The PDK used here is IHP SG13G2 with a modified .lib file: the timing, capacitance and power values were changed, while the .lef, .gds and wire RC files are unchanged. All results below are for the modified .lib, and differ from what the original PDK gives.

==> config.mk <==
export PLATFORM = ihp-sg13g2
export DESIGN_NAME = pipelined_reduce_gate
export DESIGN_NICKNAME = d
export VERILOG_FILES = /design/src/rtl/pipelined_reduce_gate_pkg.sv /design/src/rtl/pipelined_reduce_gate_leaf.sv /design/src/rtl/pipelined_reduce_gate.sv
export SDC_FILE = /design/constraint.sdc
export NUM_CORES = 1
export LEC_CHECK = 0
export BUFFER_PORTS_ARGS = -buffer_cell sg13g2_buf_4
export CORE_MARGIN = 20
export CORE_UTILIZATION = 50
export CTS_CLUSTER_SIZE = 4
export DETAILED_ROUTE_END_ITERATION = 10
export LIB_FILES = /design/modified/sg13g2_stdcell_typ_1p20V_25C.lib
export PLACE_DENSITY = 0.83
export SYNTH_ARGS = -nofsm -noshare
export SYNTH_HDL_FRONTEND = slang
export SYNTH_SLANG_ARGS = --single-unit
==> constraint.sdc <==
create_clock -name clock -period 1.3 [get_ports clock]
set_input_delay 0.195 -clock clock [delete_from_list [all_inputs] [get_ports clock]]
set_output_delay 0.195 -clock clock [all_outputs]
set_load 0.05 [all_outputs]
==> src/rtl/pipelined_reduce_gate_pkg.sv <==
// Shared op encodings and group-reduction helper for the pipelined reduce gate.
package pipelined_reduce_gate_pkg;

    localparam logic [2:0] OP_AND  = 3'b000;
    localparam logic [2:0] OP_NAND = 3'b001;
    localparam logic [2:0] OP_OR   = 3'b010;
    localparam logic [2:0] OP_NOR  = 3'b011;
    localparam logic [2:0] OP_XOR  = 3'b100;
    localparam logic [2:0] OP_XNOR = 3'b101;

    // Upper bound on a leaf group; callers zero-extend their group into this width.
    localparam int MAX_GROUP_SIZE = 64;

    function automatic logic op_illegal(input logic [2:0] op);
        return op[2] & op[1];
    endfunction

    function automatic logic [2:0] reduce_group(input logic [MAX_GROUP_SIZE-1:0] vec,
                                                input int width);
        logic and_acc;
        logic or_acc;
        logic xor_acc;
        and_acc = 1'b1;
        or_acc  = 1'b0;
        xor_acc = 1'b0;
        for (int i = 0; i < MAX_GROUP_SIZE; i++) begin
            if (i < width) begin
                and_acc = and_acc & vec[i];
                or_acc  = or_acc  | vec[i];
                xor_acc = xor_acc ^ vec[i];
            end
        end
        return {and_acc, or_acc, xor_acc};
    endfunction

endpackage

==> src/rtl/pipelined_reduce_gate_leaf.sv <==
// Combinational AND/OR/XOR of one GROUP_SIZE-bit leaf group.
module reduce_group_leaf
    import pipelined_reduce_gate_pkg::*;
#(
    parameter int GROUP_SIZE = 8
) (
    input  logic [GROUP_SIZE-1:0] i_vec,
    output logic                  o_and,
    output logic                  o_or,
    output logic                  o_xor
);

    logic [MAX_GROUP_SIZE-1:0] w_padded;

    assign w_padded              = MAX_GROUP_SIZE'(i_vec);
    assign {o_and, o_or, o_xor}  = reduce_group(w_padded, GROUP_SIZE);

endmodule

==> src/rtl/pipelined_reduce_gate.sv <==
// Two-stage registered reduction tree with valid/ready handshake and result counters.
module pipelined_reduce_gate
    import pipelined_reduce_gate_pkg::*;
#(
    parameter int                      NR_OF_INPUTS = 32,
    parameter int                      GROUP_SIZE   = 8,
    parameter logic [NR_OF_INPUTS-1:0] BUBBLES_MASK = '0,
    parameter int                      COUNT_WIDTH  = 16
) (
    input  logic                    clock,
    input  logic                    reset_n,
    input  logic                    in_valid,
    output logic                    in_ready,
    input  logic [NR_OF_INPUTS-1:0] in_data,
    input  logic [NR_OF_INPUTS-1:0] in_mask,
    input  logic [2:0]              in_op,
    output logic                    out_valid,
    input  logic                    out_ready,
    output logic                    out_result,
    output logic                    out_illegal,
    output logic [COUNT_WIDTH-1:0]  res_count,
    output logic [COUNT_WIDTH-1:0]  ones_count
);

    localparam int NR_GROUPS = NR_OF_INPUTS / GROUP_SIZE;

    logic [NR_OF_INPUTS-1:0] w_eff;
    logic [NR_GROUPS-1:0]    w_grp_and;
    logic [NR_GROUPS-1:0]    w_grp_or;
    logic [NR_GROUPS-1:0]    w_grp_xor;
    logic                    w_s2_ready;
    logic                    w_in_ready;
    logic                    w_accept;
    logic                    w_advance;
    logic                    w_drain;
    logic                    w_next_result;
    logic                    w_next_illegal;

    logic                    r_s1_valid;
    logic [NR_GROUPS-1:0]    r_s1_and;
    logic [NR_GROUPS-1:0]    r_s1_or;
    logic [NR_GROUPS-1:0]    r_s1_xor;
    logic [2:0]              r_s1_op;
    logic                    r_out_valid;
    logic                    r_out_result;
    logic                    r_out_illegal;
    logic [COUNT_WIDTH-1:0]  r_res_count;
    logic [COUNT_WIDTH-1:0]  r_ones_count;

    assign w_eff = in_data ^ in_mask ^ BUBBLES_MASK;

    for (genvar g = 0; g < NR_GROUPS; g++) begin : g_leaf
        reduce_group_leaf #(
            .GROUP_SIZE (GROUP_SIZE)
        ) u_leaf (
            .i_vec (w_eff[g*GROUP_SIZE +: GROUP_SIZE]),
            .o_and (w_grp_and[g]),
            .o_or  (w_grp_or[g]),
            .o_xor (w_grp_xor[g])
        );
    end

    // No skid buffer: in_ready ripples combinationally from out_ready.
    assign w_s2_ready = !r_out_valid | out_ready;
    assign w_in_ready = !r_s1_valid | w_s2_ready;
    assign w_accept   = in_valid & w_in_ready;
    assign w_advance  = r_s1_valid & w_s2_ready;
    assign w_drain    = r_out_valid & out_ready;

    always_ff @(posedge clock or negedge reset_n) begin
        if (!reset_n) begin
            r_s1_valid <= 1'b0;
            r_s1_and   <= '0;
            r_s1_or    <= '0;
            r_s1_xor   <= '0;
            r_s1_op    <= OP_AND;
        end else if (w_accept) begin
            r_s1_valid <= 1'b1;
            r_s1_and   <= w_grp_and;
            r_s1_or    <= w_grp_or;
            r_s1_xor   <= w_grp_xor;
            r_s1_op    <= in_op;
        end else if (w_advance) begin
            r_s1_valid <= 1'b0;
        end
    end

    always_comb begin
        w_next_result  = 1'b0;
        w_next_illegal = op_illegal(r_s1_op);
        case (r_s1_op)
            OP_AND:  w_next_result = &r_s1_and;
            OP_NAND: w_next_result = ~(&r_s1_and);
            OP_OR:   w_next_result = |r_s1_or;
            OP_NOR:  w_next_result = ~(|r_s1_or);
            OP_XOR:  w_next_result = ^r_s1_xor;
            OP_XNOR: w_next_result = ~(^r_s1_xor);
            default: w_next_result = 1'b0;
        endcase
    end

    always_ff @(posedge clock or negedge reset_n) begin
        if (!reset_n) begin
            r_out_valid   <= 1'b0;
            r_out_result  <= 1'b0;
            r_out_illegal <= 1'b0;
        end else if (w_advance) begin
            r_out_valid   <= 1'b1;
            r_out_result  <= w_next_result;
            r_out_illegal <= w_next_illegal;
        end else if (w_drain) begin
            r_out_valid   <= 1'b0;
        end
    end

    // Illegal results return 0, so they never bump ones_count.
    always_ff @(posedge clock or negedge reset_n) begin
        if (!reset_n) begin
            r_res_count  <= '0;
            r_ones_count <= '0;
        end else if (w_drain) begin
            r_res_count <= r_res_count + COUNT_WIDTH'(1);
            if (r_out_result) begin
                r_ones_count <= r_ones_count + COUNT_WIDTH'(1);
            end
        end
    end

    assign in_ready    = w_in_ready;
    assign out_valid   = r_out_valid;
    assign out_result  = r_out_result;
    assign out_illegal = r_out_illegal;
    assign res_count   = r_res_count;
    assign ones_count  = r_ones_count;

endmodule

==> ihp-sg13g2_excerpts/config.mk <==
# From ihp-sg13g2/config.mk (excerpt)
# A value set with ?= is a default, which the design's own settings replace.
export DONT_USE_CELLS += \
sg13g2_lgcp_1 \
sg13g2_sighold \
sg13g2_slgcp_1 \
sg13g2_dfrbp_2
export CORE_MARGIN ?= 17.5
export PLACE_DENSITY ?= 0.65
export MIN_ROUTING_LAYER    ?= Metal2
export MAX_ROUTING_LAYER    ?= Metal5
==> ihp-sg13g2_excerpts/tech.lef <==
# From ihp-sg13g2/lef/sg13g2_tech.lef (excerpt)
LAYER Metal2
  TYPE ROUTING ;
  DIRECTION VERTICAL ;
  PITCH 0.48 ;
  WIDTH 0.20 ;
END Metal2
LAYER Metal3
  TYPE ROUTING ;
  DIRECTION HORIZONTAL ;
  PITCH 0.42 ;
  WIDTH 0.20 ;
END Metal3
LAYER Metal4
  TYPE ROUTING ;
  DIRECTION VERTICAL ;
  PITCH 0.48 ;
  WIDTH 0.20 ;
END Metal4
LAYER Metal5
  TYPE ROUTING ;
  DIRECTION HORIZONTAL ;
  PITCH 0.42 ;
  WIDTH 0.20 ;
END Metal5
# From ihp-sg13g2/lef/sg13g2_stdcell.lef (excerpt)
SITE CoreSite
  CLASS CORE ;
  SIZE 0.48 BY 3.78 ;
END CoreSite
==> ihp-sg13g2_excerpts/setRC.tcl <==
# From ihp-sg13g2/setRC.tcl (excerpt)
# Resistance in kohm and capacitance in pF, per um of wire. Final timing uses extracted values instead.
set_layer_rc -layer Metal2 -resistance 2.53519E-03 -capacitance 1.69121E-04
set_layer_rc -layer Metal3 -resistance 1.54329E-03 -capacitance 1.82832E-04
set_layer_rc -layer Metal4 -resistance 6.31424E-04 -capacitance 1.66454E-04
set_layer_rc -layer Metal5 -resistance 6.84051E-04 -capacitance 8.57431E-05
set_wire_rc -signal -resistance 2.07259E-03 -capacitance 1.73072E-04
set_wire_rc -clock -resistance 2.48603E-03 -capacitance 1.44812E-04
==> ihp-sg13g2_excerpts/modified/cells.lib <==
/* Modified .lib (not the original IHP SG13G2 values) */
/* Excerpt of the modified library that the flow read. It holds, for a selection of cell families,
   the type with the most instances after synthesis of run 1. It also covers part of the worst setup
   path after layout of run 1. Delay tables are given for some arcs of that path, cut to the rows
   and columns near its slews and loads. Of an arc's conditions, only those that set its delay on
   the path are kept. The other tables are samples, cut to their first index points. Other cells,
   attributes and tables are omitted. */
/* /design/modified/sg13g2_stdcell_typ_1p20V_25C.lib (modified) */
library (sg13g2_stdcell_typ_1p20V_25C) {
  delay_model : table_lookup;
  capacitive_load_unit (1,pf);
  leakage_power_unit : "1pW";
  time_unit : "1ns";
  voltage_unit : "1V";
  nom_voltage : 1.2;
  power_lut_template (POWER_7x7ds1) {
    variable_1 : input_transition_time;
    variable_2 : total_output_net_capacitance;
  }
  lu_table_template (TIMING_DELAY_7x7ds1) {
    variable_1 : input_net_transition;
    variable_2 : total_output_net_capacitance;
  }
  power_lut_template (passive_POWER_7x1ds1) {
    variable_1 : input_transition_time;
  }
  cell (sg13g2_a21o_1) {
    area : 12.7008;
    cell_leakage_power : 177.292;
    pin (X) {
      direction : "output";
      function : "((A1*A2)+B1)";
      timing () {
        related_pin : "A1";
        timing_sense : positive_unate;
        timing_type : combinational;
        cell_rise (TIMING_DELAY_7x7ds1) {
          index_1 ("0.0186, 0.0966");
          index_2 ("0.001, 0.0234, 0.039");
          values ( \
            "0.064615, 0.121168, 0.156378", \
            "0.0933144, 0.149967, 0.185161" \
          );
        }
      }
    }
    pin (A1) {
      direction : "input";
      capacitance : 0.00293499;
    }
    pin (A2) {
      direction : "input";
      capacitance : 0.00303193;
    }
    pin (B1) {
      direction : "input";
      capacitance : 0.00284216;
    }
  }
  cell (sg13g2_and2_1) {
    area : 9.072;
    cell_leakage_power : 183.021;
    pin (X) {
      direction : "output";
      function : "(A*B)";
    }
    pin (A) {
      direction : "input";
      capacitance : 0.00231373;
    }
    pin (B) {
      direction : "input";
      capacitance : 0.00230787;
    }
  }
  cell (sg13g2_and4_1) {
    area : 14.5152;
    pin (X) {
      direction : "output";
      function : "(A*B*C*D)";
      timing () {
        related_pin : "C";
        timing_sense : positive_unate;
        timing_type : combinational;
        cell_rise (TIMING_DELAY_7x7ds1) {
          index_1 ("0.0186, 0.0966, 0.174");
          index_2 ("0.001, 0.0234");
          values ( \
            "0.143818, 0.232026", \
            "0.173824, 0.262338", \
            "0.196695, 0.286426" \
          );
        }
      }
    }
    pin (A) {
      direction : "input";
      capacitance : 0.00215649;
    }
    pin (B) {
      direction : "input";
      capacitance : 0.00227117;
    }
    pin (C) {
      direction : "input";
      capacitance : 0.00226698;
    }
    pin (D) {
      direction : "input";
      capacitance : 0.00227423;
    }
  }
  cell (sg13g2_buf_1) {
    area : 7.2576;
    cell_leakage_power : 89.3568;
    pin (X) {
      direction : "output";
      function : "A";
      timing () {
        related_pin : "A";
        timing_sense : positive_unate;
        timing_type : combinational;
        cell_rise (TIMING_DELAY_7x7ds1) {
          index_1 ("0.0186, 0.0966");
          index_2 ("0.001, 0.0234");
          values ( \
            "0.0477129, 0.110702", \
            "0.0796553, 0.143259" \
          );
        }
      }
    }
    pin (A) {
      direction : "input";
      capacitance : 0.00217285;
    }
  }
  cell (sg13g2_dfrbpq_1) {
    area : 48.9888;
    cell_leakage_power : 724.933;
    pin (Q) {
      direction : "output";
      function : "IQ";
      timing () {
        related_pin : "CLK";
        timing_sense : non_unate;
        timing_type : rising_edge;
        cell_rise (TIMING_DELAY_7x7ds1) {
          index_1 ("0.0186, 0.0966, 0.174");
          index_2 ("0.001, 0.0234, 0.039");
          values ( \
            "0.132865, 0.188323, 0.225141", \
            "0.164801, 0.220747, 0.257664", \
            "0.186619, 0.242462, 0.27937" \
          );
        }
      }
    }
    pin (CLK) {
      direction : "input";
      capacitance : 0.00362828;
      internal_power () {
        rise_power (passive_POWER_7x1ds1) {
          index_1 ("0.0186, 0.0966, 0.174");
          values ( \
            "0.0151341, 0.0146049, 0.0146411" \
          );
        }
      }
    }
    pin (D) {
      direction : "input";
      capacitance : 0.0018597;
    }
    pin (RESET_B) {
      direction : "input";
      capacitance : 0.00666352;
    }
    ff (IQ,IQN) {
      clear : "RESET_B'";
      clocked_on : "CLK";
      next_state : "D";
    }
  }
  cell (sg13g2_inv_1) {
    area : 5.4432;
    cell_leakage_power : 47.8824;
    pin (Y) {
      direction : "output";
      function : "!(A)";
      timing () {
        related_pin : "A";
        timing_sense : negative_unate;
        timing_type : combinational;
        cell_rise (TIMING_DELAY_7x7ds1) {
          index_1 ("0.0186, 0.0966");
          index_2 ("0.001, 0.0234");
          values ( \
            "0.0135727, 0.056032", \
            "0.02629, 0.0840701" \
          );
        }
      }
    }
    pin (A) {
      direction : "input";
      capacitance : 0.00249468;
    }
  }
  cell (sg13g2_mux2_1) {
    area : 18.144;
    cell_leakage_power : 298.07;
    pin (X) {
      direction : "output";
      function : "(!S*A0)+(S*A1)";
      timing () {
        related_pin : "A0";
        timing_sense : positive_unate;
        timing_type : combinational;
        cell_rise (TIMING_DELAY_7x7ds1) {
          index_1 ("0.0186, 0.0966, 0.174");
          index_2 ("0.001, 0.0234, 0.039");
          values ( \
            "0.0777625, 0.147273, 0.190965", \
            "0.112718, 0.182556, 0.226343", \
            "0.136505, 0.207222, 0.25115" \
          );
        }
      }
    }
    pin (A0) {
      direction : "input";
      capacitance : 0.00266933;
    }
    pin (A1) {
      direction : "input";
      capacitance : 0.00276923;
    }
    pin (S) {
      direction : "input";
      capacitance : 0.0048483;
    }
  }
  cell (sg13g2_nand2_1) {
    area : 7.2576;
    cell_leakage_power : 73.121;
    pin (Y) {
      direction : "output";
      function : "!(A*B)";
      internal_power () {
        related_pin : "B";
        rise_power (POWER_7x7ds1) {
          index_1 ("0.0186, 0.0966");
          index_2 ("0.001, 0.0234");
          values ( \
            "0.00170715, 0.00183627", \
            "0.00157364, 0.00171714" \
          );
        }
      }
    }
    pin (A) {
      direction : "input";
      capacitance : 0.00323224;
    }
    pin (B) {
      direction : "input";
      capacitance : 0.00333549;
    }
  }
  cell (sg13g2_nand3_1) {
    area : 9.072;
    pin (Y) {
      direction : "output";
      function : "!(A*B*C)";
      timing () {
        related_pin : "C";
        timing_sense : negative_unate;
        timing_type : combinational;
        cell_fall (TIMING_DELAY_7x7ds1) {
          index_1 ("0.0186, 0.0966");
          index_2 ("0.001, 0.0234");
          values ( \
            "0.0354337, 0.119358", \
            "0.0513936, 0.138733" \
          );
        }
      }
    }
    pin (A) {
      direction : "input";
      capacitance : 0.00322534;
    }
    pin (B) {
      direction : "input";
      capacitance : 0.00337063;
    }
    pin (C) {
      direction : "input";
      capacitance : 0.00333667;
    }
  }
  cell (sg13g2_nor4_1) {
    area : 10.8864;
    cell_leakage_power : 95.7713;
    pin (Y) {
      direction : "output";
      function : "!(A+B+C+D)";
      timing () {
        related_pin : "A";
        timing_sense : negative_unate;
        timing_type : combinational;
        cell_rise (TIMING_DELAY_7x7ds1) {
          index_1 ("0.0186, 0.0966");
          index_2 ("0.001, 0.0234");
          values ( \
            "0.112394, 0.371124", \
            "0.136926, 0.396413" \
          );
        }
      }
    }
    pin (A) {
      direction : "input";
      capacitance : 0.00328543;
    }
    pin (B) {
      direction : "input";
      capacitance : 0.0033033;
    }
    pin (C) {
      direction : "input";
      capacitance : 0.00326956;
    }
    pin (D) {
      direction : "input";
      capacitance : 0.00311585;
    }
  }
  cell (sg13g2_o21ai_1) {
    area : 9.072;
    cell_leakage_power : 101.312;
    pin (Y) {
      direction : "output";
      function : "!((A1+A2)*B1)";
      timing () {
        related_pin : "A1";
        timing_sense : negative_unate;
        timing_type : combinational;
        cell_rise (TIMING_DELAY_7x7ds1) {
          index_1 ("0.0186, 0.0966");
          index_2 ("0.001, 0.0234, 0.039");
          values ( \
            "0.0394365, 0.13194, 0.195281", \
            "0.0562555, 0.151059, 0.214566" \
          );
        }
      }
    }
    pin (A1) {
      direction : "input";
      capacitance : 0.00337155;
    }
    pin (A2) {
      direction : "input";
      capacitance : 0.0033406;
    }
    pin (B1) {
      direction : "input";
      capacitance : 0.00320963;
    }
  }
  cell (sg13g2_xnor2_1) {
    area : 14.5152;
    cell_leakage_power : 259.04;
    pin (Y) {
      direction : "output";
      function : "!(A^B)";
      timing () {
        related_pin : "B";
        timing_sense : positive_unate;
        timing_type : combinational;
        when : "A";
        cell_fall (TIMING_DELAY_7x7ds1) {
          index_1 ("0.0186, 0.0966");
          index_2 ("0.001, 0.0234");
          values ( \
            "0.0496385, 0.112601", \
            "0.071731, 0.136358" \
          );
        }
      }
      internal_power () {
        related_pin : "B";
        rise_power (POWER_7x7ds1) {
          index_1 ("0.0186, 0.0966, 0.174");
          index_2 ("0.001, 0.0234");
          values ( \
            "0.00652282, 0.00649571", \
            "0.00624633, 0.0063756", \
            "0.0062509, 0.00638703" \
          );
        }
      }
    }
    pin (A) {
      direction : "input";
      capacitance : 0.00505961;
    }
    pin (B) {
      direction : "input";
      capacitance : 0.00457948;
    }
  }
}
# results with the modified .lib
### Word level (Yosys, flattened, before mapping)

Cells that the tools add are included.

| operators by class | value |
|---|---|
| $add $sub $neg | 2 |
| eq/ne operators | 5 |
| muxes and demuxes | 5 |
| bitwise logic cells | 94 |
| reduce and logical (&&, ||, !) cells | 9 |

Operators with widths:

| operator | count |
|---|---|
| $add 16x1->16 const B | 2 |
| $and 1x1->1 | 32 |
| $xor 32x32->32 | 1 |
| $or 1x1->1 | 30 |
| $xor 1x1->1 | 28 |
| $eq 3x2->1 const B | 2 |
| $eq 3x3->1 const B | 2 |
| $pmux 1 s6 | 1 |
| $mux 1 | 4 |
| $reduce_and 4->1 | 1 |
| $reduce_bool 2->1 | 2 |
| $reduce_or 4->1 | 1 |
| $reduce_xor 4->1 | 1 |
| $eq 3x1->1 const B | 1 |
| $logic_not 3->1 | 1 |
| $not 1->1 | 3 |
| $logic_not 1->1 | 2 |
| $reduce_and 2->1 | 1 |

| storage, ports and cells | value |
|---|---|
| flip-flop bits (word level) | 51 |
| input port bits | 71 |
| output and inout port bits | 36 |
| logic and storage cells | 125 |

### Depth between registers and ports, before layout

Gate-level depths: netlist of run 1.

| depth | value |
|---|---|
| word-level depth | 8 |
| mapped depth | 6 |
| gate-level depth less buffers | 5 |

### By module

From an unflattened synthesis of run 1, not the netlist that was laid out.

| second synthesis, totals | value |
|---|---|
| cell total of the unflattened synthesis | 250 |
| area, all modules | 5029.5 um^2 |

By module, submodules not included:

| module | times used | cells each | area an instance (um^2) | sequential area each (um^2) |
|---|---|---|---|---|
| pipelined_reduce_gate | 1 | 198 | 4390.8 | 2498.4 |
| reduce_group_leaf | 4 | 13 | 159.7 | 0.0 |

### Worst setup path before layout of run 1

Ideal clock, no wire load.

| timing | value |
|---|---|
| kind | reg-to-reg |
| start | register r_out_valid, in the netlist out_valid |
| end | register r_ones_count[15], in the netlist ones_count[15] |
| setup time | 0.104 ns |
| arrival time | 1.110 ns |
| data required time | 1.196 ns |
| path slack | 0.085 ns |
| stages on the path, launching flop included | 7 |
| path buffers | 1 |
| clock period less this slack | 1.215 ns |
| cell sequence | dfrbpq_1 -> and4_1 -> buf_4 -> and4_1 -> and4_1 -> nand3_1 -> xnor2_1 |

| on the way | value |
|---|---|
| cells in the longest elaborated chain, start to end | 2 |

Ends and longest elaborated chain:

| element | RTL line | text |
|---|---|---|
| from (decl) | pipelined_reduce_gate.sv:44 | `logic r_out_valid;` |
| from (signal assigned) | pipelined_reduce_gate.sv:104 | `r_out_valid <= 1'b0;` |
| from (signal assigned) | pipelined_reduce_gate.sv:108 | `r_out_valid <= 1'b1;` |
| from (signal assigned) | pipelined_reduce_gate.sv:112 | `r_out_valid <= 1'b0;` |
| $and 1x1->1 | pipelined_reduce_gate.sv:68 | `assign w_drain = r_out_valid & out_ready;` |
| $reduce_and 2->1 (no line) | - |  |
| to (signal assigned) | pipelined_reduce_gate.sv:124 | `r_ones_count <= r_ones_count + COUNT_WIDTH'(1);` |
| to (decl) | pipelined_reduce_gate.sv:48 | `logic [COUNT_WIDTH-1:0] r_ones_count;` |

No other way between the ends.
A chain may end at the register's enable or synchronous reset.

### Worst setup path after layout of run 1

Ends and elaborated chain as after synthesis.

### The excerpt's cells in the synthesized netlist of run 1

Instances and area:

| cell | count | area (um^2) |
|---|---|---|
| xnor2_1 | 57 | 827.4 |
| dfrbpq_1 | 51 | 2498.4 |
| nand2_1 | 21 | 152.4 |
| nor4_1 | 9 | 98.0 |
| nand3_1 | 9 | 81.6 |
| a21o_1 | 8 | 101.6 |
| mux2_1 | 7 | 127.0 |
| and2_1 | 5 | 45.4 |
| o21ai_1 | 5 | 45.4 |
| and4_1 | 4 | 58.1 |
| buf_1 | 3 | 21.8 |
| inv_1 | 1 | 5.4 |
| other types (12) | 75 | 932.6 |
| total | 255 | 4995.0 |

### Worst setup path after layout of run 1, arc by arc

Extracted parasitics: loads include the wires, and delays are computed at the effective capacitance, not at the whole load.

| start of the path | value |
|---|---|
| kind | reg-to-reg |
| launch clock arrival | 0.2207 ns |

Arcs:

| cell | arc | transitions | wire delay to the input (ns) | input slew (ns) | load (pF) | cell delay (ns) | arrival at the output (ns) |
|---|---|---|---|---|---|---|---|
| dfrbpq_1 | CLK -> Q | rise -> rise | 0.0000 | 0.0506 | 0.0267 | 0.2093 | 0.4300 |
| and4_1 | C -> X | rise -> rise | 0.0002 | 0.0970 | 0.0180 | 0.2407 | 0.6710 |
| and4_1 | C -> X | rise -> rise | 0.0004 | 0.1014 | 0.0145 | 0.2285 | 0.8999 |
| and4_1 | C -> X | rise -> rise | 0.0002 | 0.0871 | 0.0160 | 0.2294 | 1.1294 |
| nand3_1 | C -> Y | rise -> fall | 0.0001 | 0.0931 | 0.0052 | 0.0670 | 1.1965 |
| xnor2_1 | B -> Y | fall -> fall | 0.0000 | 0.0460 | 0.0028 | 0.0625 | 1.2591 |

| at the end point | value |
|---|---|
| arrival time | 1.2591 ns |
| data required time | 1.4264 ns |
| path slack | 0.1673 ns |

# results with the modified .lib
==> qor.csv, run 1 <==
metric,value,unit
worstSkewPairLatency,0.22,ns
worst_setup_path_start_kind,flop,
final.setup.tns,0,ns
wl_per_cell,24.9,µm
drtIter0Drc,74,
path_max_fanout,6,
cts-resized-gates,0,
irDropWorstVdd,6680,µV
endpoint_kind,flop,
maxSlewHeadroom,90.1,%
arrival,1.26,ns
hold_buffers,0,
seq_area_frac_synth,50.0,%
path_cells,"and4_1, and4_1, and4_1, nand3_1, xnor2_1",
slew_violations,0,
syn_nets,326,
stdcell_count,389,
synth_common_cells,"57 x xnor2_1, 51 x dfrbpq_1, 39 x xor2_1",
worstHoldEndpoint,r_s1_valid$_DFFE_PN0P_,
grt_start_max_net_pins,9,
worst_pin_slew,0.248,ns
dp_hpwl,8260,µm
period_needed,1.13,ns
path_buf_inv,0,
ant_nets,0,
antenna_cells,0,
clock-sinks,51,
dieArea,19600,µm²
area_delta_synth_final,36.9,%
cts_buffers,9,
hold_viol,0,
row_count,25,
drive_gt1_share,32.4,%
htreeDepth,3,
syn_area_per_cell,19.6,µm²
drv_fanout,0,
holdCritPathClass,in -> reg,
timing.fmax,0.883,GHz
start_util,53.2,%
nWellTaps,0,
core,9390,µm²
r2r-end,ones_count[15]$_DFFE_PN0P_,
cts_root_buffer,buf_4,
yosysWarnings,1,
rr_startpoint,out_valid$_DFFE_PN0P_,
clk_pin_slew,0.05,ns
reg2reg_slack,0.17,ns
post-synth-top-area-cell,dfrbpq_1,
drt_drc_violations_left,0,
whs_path_depth,2,
grt_pass1_wl,15500,µm
synth_area,5000,µm²
nets,457,
port_buffers,106,
cp_slowest_cell,and4_1,
grt-ovfl-total,0,
yosysMostFrequentCell,xnor2_1,
grt_setup_unrepaired,no,
synthCells,255,
dp_cells,375,
crit_path_frequent_cell,and4_1,
period_share,87.1,%
viasPerCell,5.40,
dr.pass1.iters,4,
vias,2101,
cpPeakStageDelay,0.24,ns
place.gp.congestion,0.600,
antenna_found_initial,0,
synth_top_cell_area_share,50.0,%
leakage,214,nW
track_usage,7.05,%
crit_family,simple AND/OR/NAND/NOR gates,
cts_setup_buffers,0,
grt_pass1_vias,2400,
power_density,810,nW/µm²
cap_violations,0,
cp.required,1.43,ns
totalWireLength,9700,µm
die_w,140,µm
crit_type,reg -> reg,
ys.flop_type,dfrbpq_1,
die_h,140,µm
synth_area_leaders,"dfrbpq_1 50%, xnor2_1 17%, xor2_1 11%, nand4_1 3.3%, nand2_1 3.1%",
ys_ff_latch,51,
io_pins,107,
clockBufferDepth,2,
yosysUniqueCellTypes,24,
fin_skew,0.00419,ns
reg2reg_depth,5,
cts_tree,built,
status,"finished, final reports clean",
setup_viol,0,
min_from,in_valid,
## sequential cells by signal (all words and copies together) (netlist names)
register     flops
r_s1_and         4
out_valid        1
r_s1_or          4
r_s1_valid       1
res_count       16
r_s1_xor         4
ones_count      16
r_s1_op          3
out_illegal      1
out_result       1
## through the flow
| step | total power, mW | utilization, % | cell area [µm²] | setup WS (ns) | hold slack (ns) |
|---|---|---|---|---|---|
| after floorplan | 4.36 | - | 5000 | 0.0854 | 0.209 |
| after global placement | 4.82 | 70.7 | 6640 | 0.177 | 0.217 |
| after detailed placement | 4.85 | 70.7 | 6640 | 0.142 | 0.219 |
| after CTS | 5.57 | 72.8 | 6840 | 0.176 | 0.0966 |
| after global routing | 5.73 | 72.8 | 6840 | 0.111 | 0.0807 |
| final | 5.54 | 72.8 | 6840 | 0.167 | 0.101 |
## routing by layer
layer / track usage, % / vias to the layer above / wire [µm]
Metal1: - / 1178 / -
Metal2: 17.3 / 913 / 5160
Metal3: 11.6 / 10 / 4520
Metal4: 0 / 0 / 19
Metal5: 0 / - / 0
## area by class of cell
type | count | area [µm²]
repair buffers | 124 | 1680
flip-flops and latches | 51 | 2500
inverters | 1 | 5.44
multi-input cells | 199 | 2450
fillers | 411 | 2550
clock buffers | 14 | 203
## how the worst max path moves through the flow
stage | end | startpoint | slack [ns] | depth (start not counted)
3_3_place_gp | ones_count[15]$_DFFE_PN0P_ | out_ready | 0.18 | 6
2_1_floorplan | ones_count[15]$_DFFE_PN0P_ | out_valid$_DFFE_PN0P_ | 0.09 | 6
4_1_cts | ones_count[15]$_DFFE_PN0P_ | out_valid$_DFFE_PN0P_ | 0.18 | 5
6_report | ones_count[15]$_DFFE_PN0P_ | out_valid$_DFFE_PN0P_ | 0.17 | 5
5_1_grt | ones_count[15]$_DFFE_PN0P_ | out_valid$_DFFE_PN0P_ | 0.11 | 5
3_5_place_dp | ones_count[15]$_DFFE_PN0P_ | out_ready | 0.14 | 6
## report_power, final
group          switching [mW]  internal (mW)
logic                   0.660          0.561
clock network           0.380          0.366
registers               0.174           3.40
## cell usage in the layout, fill, tap and decap left out, types with 4 or more instances in the layout
master,n
and2_1,5
nand2_1,21
nor4_1,9
mux2_1,7
nor3_1,5
buf_1,14
buf_4,120
dfrbpq_1,51
a21o_1,8
and4_1,4
o21ai_1,5
a21oi_1,4
xor2_1,39
buf_2,4
nand4_1,15
xnor2_1,57
nand3_1,9
## logic make-up after synthesis
logic type	Yosys count	synth area share [%]
DFF	51	50.0
AOI/OAI and AO/OA	17	3.67
xor gates and xnor gates	96	27.9
muxes	7	2.54
and+or+nand+nor	79	15.0
buffers and inverters	5	0.835
Power figures use the tool's default switching activity.
==> run 2, diff against run 1 <==
Settings changed: CORE_MARGIN 20 to 30.
# results with the modified .lib
==> run 2 against run 1 <==
Largest power group unchanged. Final area is 0.37% lower. Global-route usage decreased by 1.2 points. Clock skew down 0.00089 ns. Maximum frequency rose by 3.1%. Flip-flop and latch count is the same.
==> qor.csv, run 2 (synthesis results as in run 1) <==
metric,value,unit
status,"finished, final reports clean",
wl_metal2,5590,µm
rr_startpoint,out_valid$_DFFE_PN0P_,
path_max_fanout,6,
antenna_found_initial,0,
fillers,450,
final_common_cell,buf_4,
worstHoldEndpoint,r_s1_valid$_DFFE_PN0P_,
leakage,236,nW
clockBufferDepth,2,
wl_metal3,5430,µm
cts_root_buffer,buf_4,
dr.pass1.iters,4,
io_pins,107,
crit_family,simple AND/OR/NAND/NOR gates,
multi_input_area,2450,µm²
cts-resized-gates,0,
layout_setup_ws,0.201,ns
whs_path_depth,2,
cts_setup_buffers,0,
track_usage,5.86,%
grt_start_max_net_pins,9,
maxSlewHeadroom,89.4,%
reg2reg_slack,0.20,ns
clk_pin_slew,0.05,ns
grt_setup_unrepaired,no,
slew_violations,0,
endpoint_kind,flop,
cpPeakStageDelay,0.23,ns
clock-sinks,51,
crit_path_frequent_cell,and4_1,
path_cells,"and4_1, and4_1, and4_1, nand3_1, xnor2_1",
irDropWorstVdd,8650,µV
wl_per_cell,28.8,µm
cp_slowest_cell,and4_1,
vias,2125,
nWellTaps,0,
grt_pass1_vias,2323,
cp.required,1.43,ns
cts_buffers,9,
row_count,26,
worst_pin_slew,0.267,ns
totalWireLength,11100,µm
post-route-cell-area,6810,µm²
stdcell_count,386,
reg2reg_depth,5,
hold_buffers,0,
nets,454,
place.gp.congestion,0.586,
top_layer,Metal4,
antenna_cells,0,
final.setup.tns,0,ns
regArea,2500,µm²
dieArea,25600,µm²
cap_violations,0,
dp_cells,372,
grt-ovfl-total,0,
grt_pass1_wl,16600,µm
die_w,160,µm
viasPerCell,5.51,
crit_type,reg -> reg,
r2r-end,ones_count[15]$_DFFE_PN0P_,
holdCritPathClass,in -> reg,
timing.fmax,0.910,GHz
hold_viol,0,
period_share,84.5,%
port_buffers,106,
drt_drc_violations_left,0,
post-place-ws,0.159,ns
dp_hpwl,9420,µm
route.metal4.wl,117,µm
mostFrequentLayoutCells,"120 x buf_4, 57 x xnor2_1, 51 x dfrbpq_1",
htreeDepth,3,
min_from,in_valid,
drive_gt1_share,32.1,%
arrival,1.23,ns
core,9770,µm²
drv_fanout,0,
worstSkewPairLatency,0.22,ns
path_buf_inv,0,
area_delta_synth_final,36.4,%
placed_cell_area,6610,µm²
cts_tree,built,
drtIter0Drc,79,
fin_skew,0.00331,ns
worst_setup_path_start_kind,flop,
period_needed,1.10,ns
start_util,51.2,%
ant_nets,0,
power_density,814,nW/µm²
die_h,160,µm
setup_viol,0,
[run 2: cell types whose count changed in the layout (fill, tap and decap cells not counted), sizes merged]
| cell | delta |
|---|---|
| buf | -3 |
[run 2: cell type report]
class                      instances  area share [%]
sequential                        51            36.7
multi-input combinational        199            36.0
timing repair buffer             121            24.2
clock buffer                      14            2.98
inverter                           1          0.0799
[run 2: worst max path at each step]
stage | startpoint | slack (ns) | to | depth (start not counted)
after floorplan | out_valid$_DFFE_PN0P_ | 0.09 | ones_count[15]$_DFFE_PN0P_ | 6
after global placement | out_ready | 0.18 | ones_count[15]$_DFFE_PN0P_ | 6
after detailed placement | out_ready | 0.16 | ones_count[15]$_DFFE_PN0P_ | 6
after CTS | out_valid$_DFFE_PN0P_ | 0.20 | ones_count[15]$_DFFE_PN0P_ | 5
after global routing | out_valid$_DFFE_PN0P_ | 0.12 | ones_count[15]$_DFFE_PN0P_ | 5
final | out_valid$_DFFE_PN0P_ | 0.20 | ones_count[15]$_DFFE_PN0P_ | 5
[run 2: metrics by stage]
stage	power (mW)	hold WS, ns	utilization (%)
finish	5.54	0.0987	69.8
global route	5.74	0.0808	69.8
CTS	5.58	0.0898	69.8
detailed placement	4.86	0.216	67.7
global placement	4.83	0.212	67.7
floorplan	4.36	0.209	-
[run 2: report_power, final]
| part | switching [mW] | total, mW | internal [mW] |
|---|---|---|---|
| clock | 0.383 | 0.749 | 0.366 |
| sequential | 0.174 | 3.57 | 3.40 |
| combinational | 0.662 | 1.22 | 0.559 |
| total | 1.22 | 5.54 | 4.32 |
[run 2: worst register-to-register path, delay by kind of cell (launching register included)]
| kind | cells | stage delay [ns] |
|---|---|---|
| and+or+nand+nor | 4 | 0.74 |
| DFF | 1 | 0.20 |
| xor gates and xnor gates | 1 | 0.06 |
[run 2: metal layers]
layer / vias to the layer above / global-route usage [%]
Metal1: 1174 / -
Metal2: 920 / 13.5
Metal3: 31 / 10.3
Metal4: 0 / 0
Metal5: - / 0
==> run 3, diff against run 2 <==
Clock period 1.3 ns to 1.05 ns, I/O delays scaled along.
# results with the modified .lib
==> run 3 against run 2 <==
Cell count increased by 2.6%. Combinational power is 24% higher. Register-to-register slack worse by 0.14 ns. Hold slack got worse by 0.035 ns. Clock skew increased by 0.00065 ns. Global-route usage fell by 0.065 points. Final area increased by 1.6%. Non-clock buffer count is 8 higher. Clock power increased by 27%. Setup slack got worse by 0.14 ns. Critical path depth is 1 higher. Clock-buffer cell count up 2. Highest routed layer unchanged.
==> qor.csv, run 3 (synthesis results as in run 1) <==
metric,value,unit
status,"finished, final reports clean",
stdcell_count,396,
cts-resized-gates,0,
dp_hpwl,9380,µm
fin_total_pwr,6.90,mW
grt_pass1_wl,16700,µm
fin_hold_ws,0.0638,ns
drtIter0Drc,79,
core,9770,µm²
clock-sinks,51,
vias,2094,
antenna_cells,0,
clk_pin_slew,0.05,ns
viasPerCell,5.29,
worst_setup_path_start_kind,flop,
antenna_found_initial,0,
path_max_fanout,4,
multi_input_area,2450,µm²
dr.pass1.iters,4,
power_density,996,nW/µm²
row_count,26,
drt_drc_violations_left,0,
mostFrequentLayoutCells,"122 x buf_4, 57 x xnor2_1, 48 x dfrbpq_1",
rr_startpoint,out_result$_DFFE_PN0P_,
crit_path_start,out_result$_DFFE_PN0P_,
grt_setup_unrepaired,no,
drive_gt1_share,32.8,%
drv_fanout,0,
arrival,1.12,ns
irDropWorstVdd,8960,µV
maxSlewHeadroom,89.3,%
regArea,2500,µm²
totalWireLength,10800,µm
hold_buffers,0,
period_needed,0.986,ns
endpoint_kind,flop,
track_usage,5.79,%
cts_setup_buffers,0,
cp.required,1.18,ns
grt_start_max_net_pins,9,
io_pins,107,
port_buffers,106,
setup_viol,0,
dieArea,25600,µm²
grt-ovfl-total,0,
crit_type,reg -> reg,
leakage,231,nW
start_util,51.2,%
nets,462,
worstSkewPairLatency,0.22,ns
die_w,160,µm
fin_skew,0.00396,ns
place.gp.congestion,0.600,
cts_root_buffer,buf_4,
area_delta_synth_final,38.6,%
timing.fmax,1.01,GHz
fillers,438,
min_from,in_valid,
cts_tree,built,
die_h,160,µm
cts_buffers,9,
clockBufferDepth,2,
worst_pin_slew,0.269,ns
layout_setup_ws,0.0637,ns
htreeDepth,3,
nWellTaps,0,
hold_viol,0,
slew_violations,0,
final_common_cell,buf_4,
post-place-ws,0.0177,ns
ant_nets,0,
dp_cells,380,
period_share,93.9,%
cap_violations,0,
holdCritPathClass,in -> reg,
wl_per_cell,27.2,µm
grt_pass1_vias,2409,
==> run 3: cell count changes in the layout (fill, tap and decap cells not counted) <==
cell,change
buf_4,+2
dfrbpq_1,-3
dfrbpq_2,+3
buf_8,+1
buf_1,+7
==> run 3: layer usage <==
| metal | track usage, % | vias to the layer above | wire length [µm] |
|---|---|---|---|
| Metal5 | 0 | - | 0 |
| Metal4 | 0 | 0 | 33 |
| Metal3 | 9.74 | 8 | 5090 |
| Metal2 | 13.9 | 894 | 5660 |
| Metal1 | - | 1192 | - |
==> run 3: report_power, final <==
| part | internal [mW] | switching (mW) |
|---|---|---|
| clock network | 0.473 | 0.475 |
| registers | 4.22 | 0.219 |
| logic | 0.700 | 0.810 |
| total | 5.39 | 1.50 |
==> run 3: cell type report <==
class	instances	area share [%]
timing repair buffer	129	25.1
sequential	51	36.2
multi-input combinational	199	35.5
clock buffer	16	3.15
inverter	1	0.0786
==> run 3: through the flow <==
| step | setup TNS, ns | utilization [%] | instance area (µm²) |
|---|---|---|---|
| final | 0 | 70.9 | 6920 |
| after global routing | 0 | 70.9 | 6920 |
| after CTS | 0 | 70.9 | 6920 |
| after detailed placement | 0 | 68.7 | 6700 |
| after global placement | 0 | 68.6 | 6700 |
| after floorplan | -0.136 | - | 5010 |
==> run 3: worst paths after layout <==
kind	depth (start not counted)	slack, ns	end
worst min-delay path	2	0.06	r_s1_valid$_DFFE_PN0P_
worst min register to register	2	0.23	out_illegal$_DFFE_PN0P_
worst max register to register	6	0.06	ones_count[12]$_DFFE_PN0P_
min in group asynchronous	1	0.12	r_s1_op[2]$_DFFE_PN0P_
max in group asynchronous	3	0.61	r_s1_op[1]$_DFFE_PN0P_
worst max-delay path	6	0.06	ones_count[12]$_DFFE_PN0P_
==> run 3: critical path, stage by stage (launching register included) <==
cell      delay (ns)
dfrbpq_2        0.18
and4_1          0.18
buf_1           0.09
nand4_1         0.09
nor3_1          0.21
nand3_1         0.08
xnor2_1         0.06
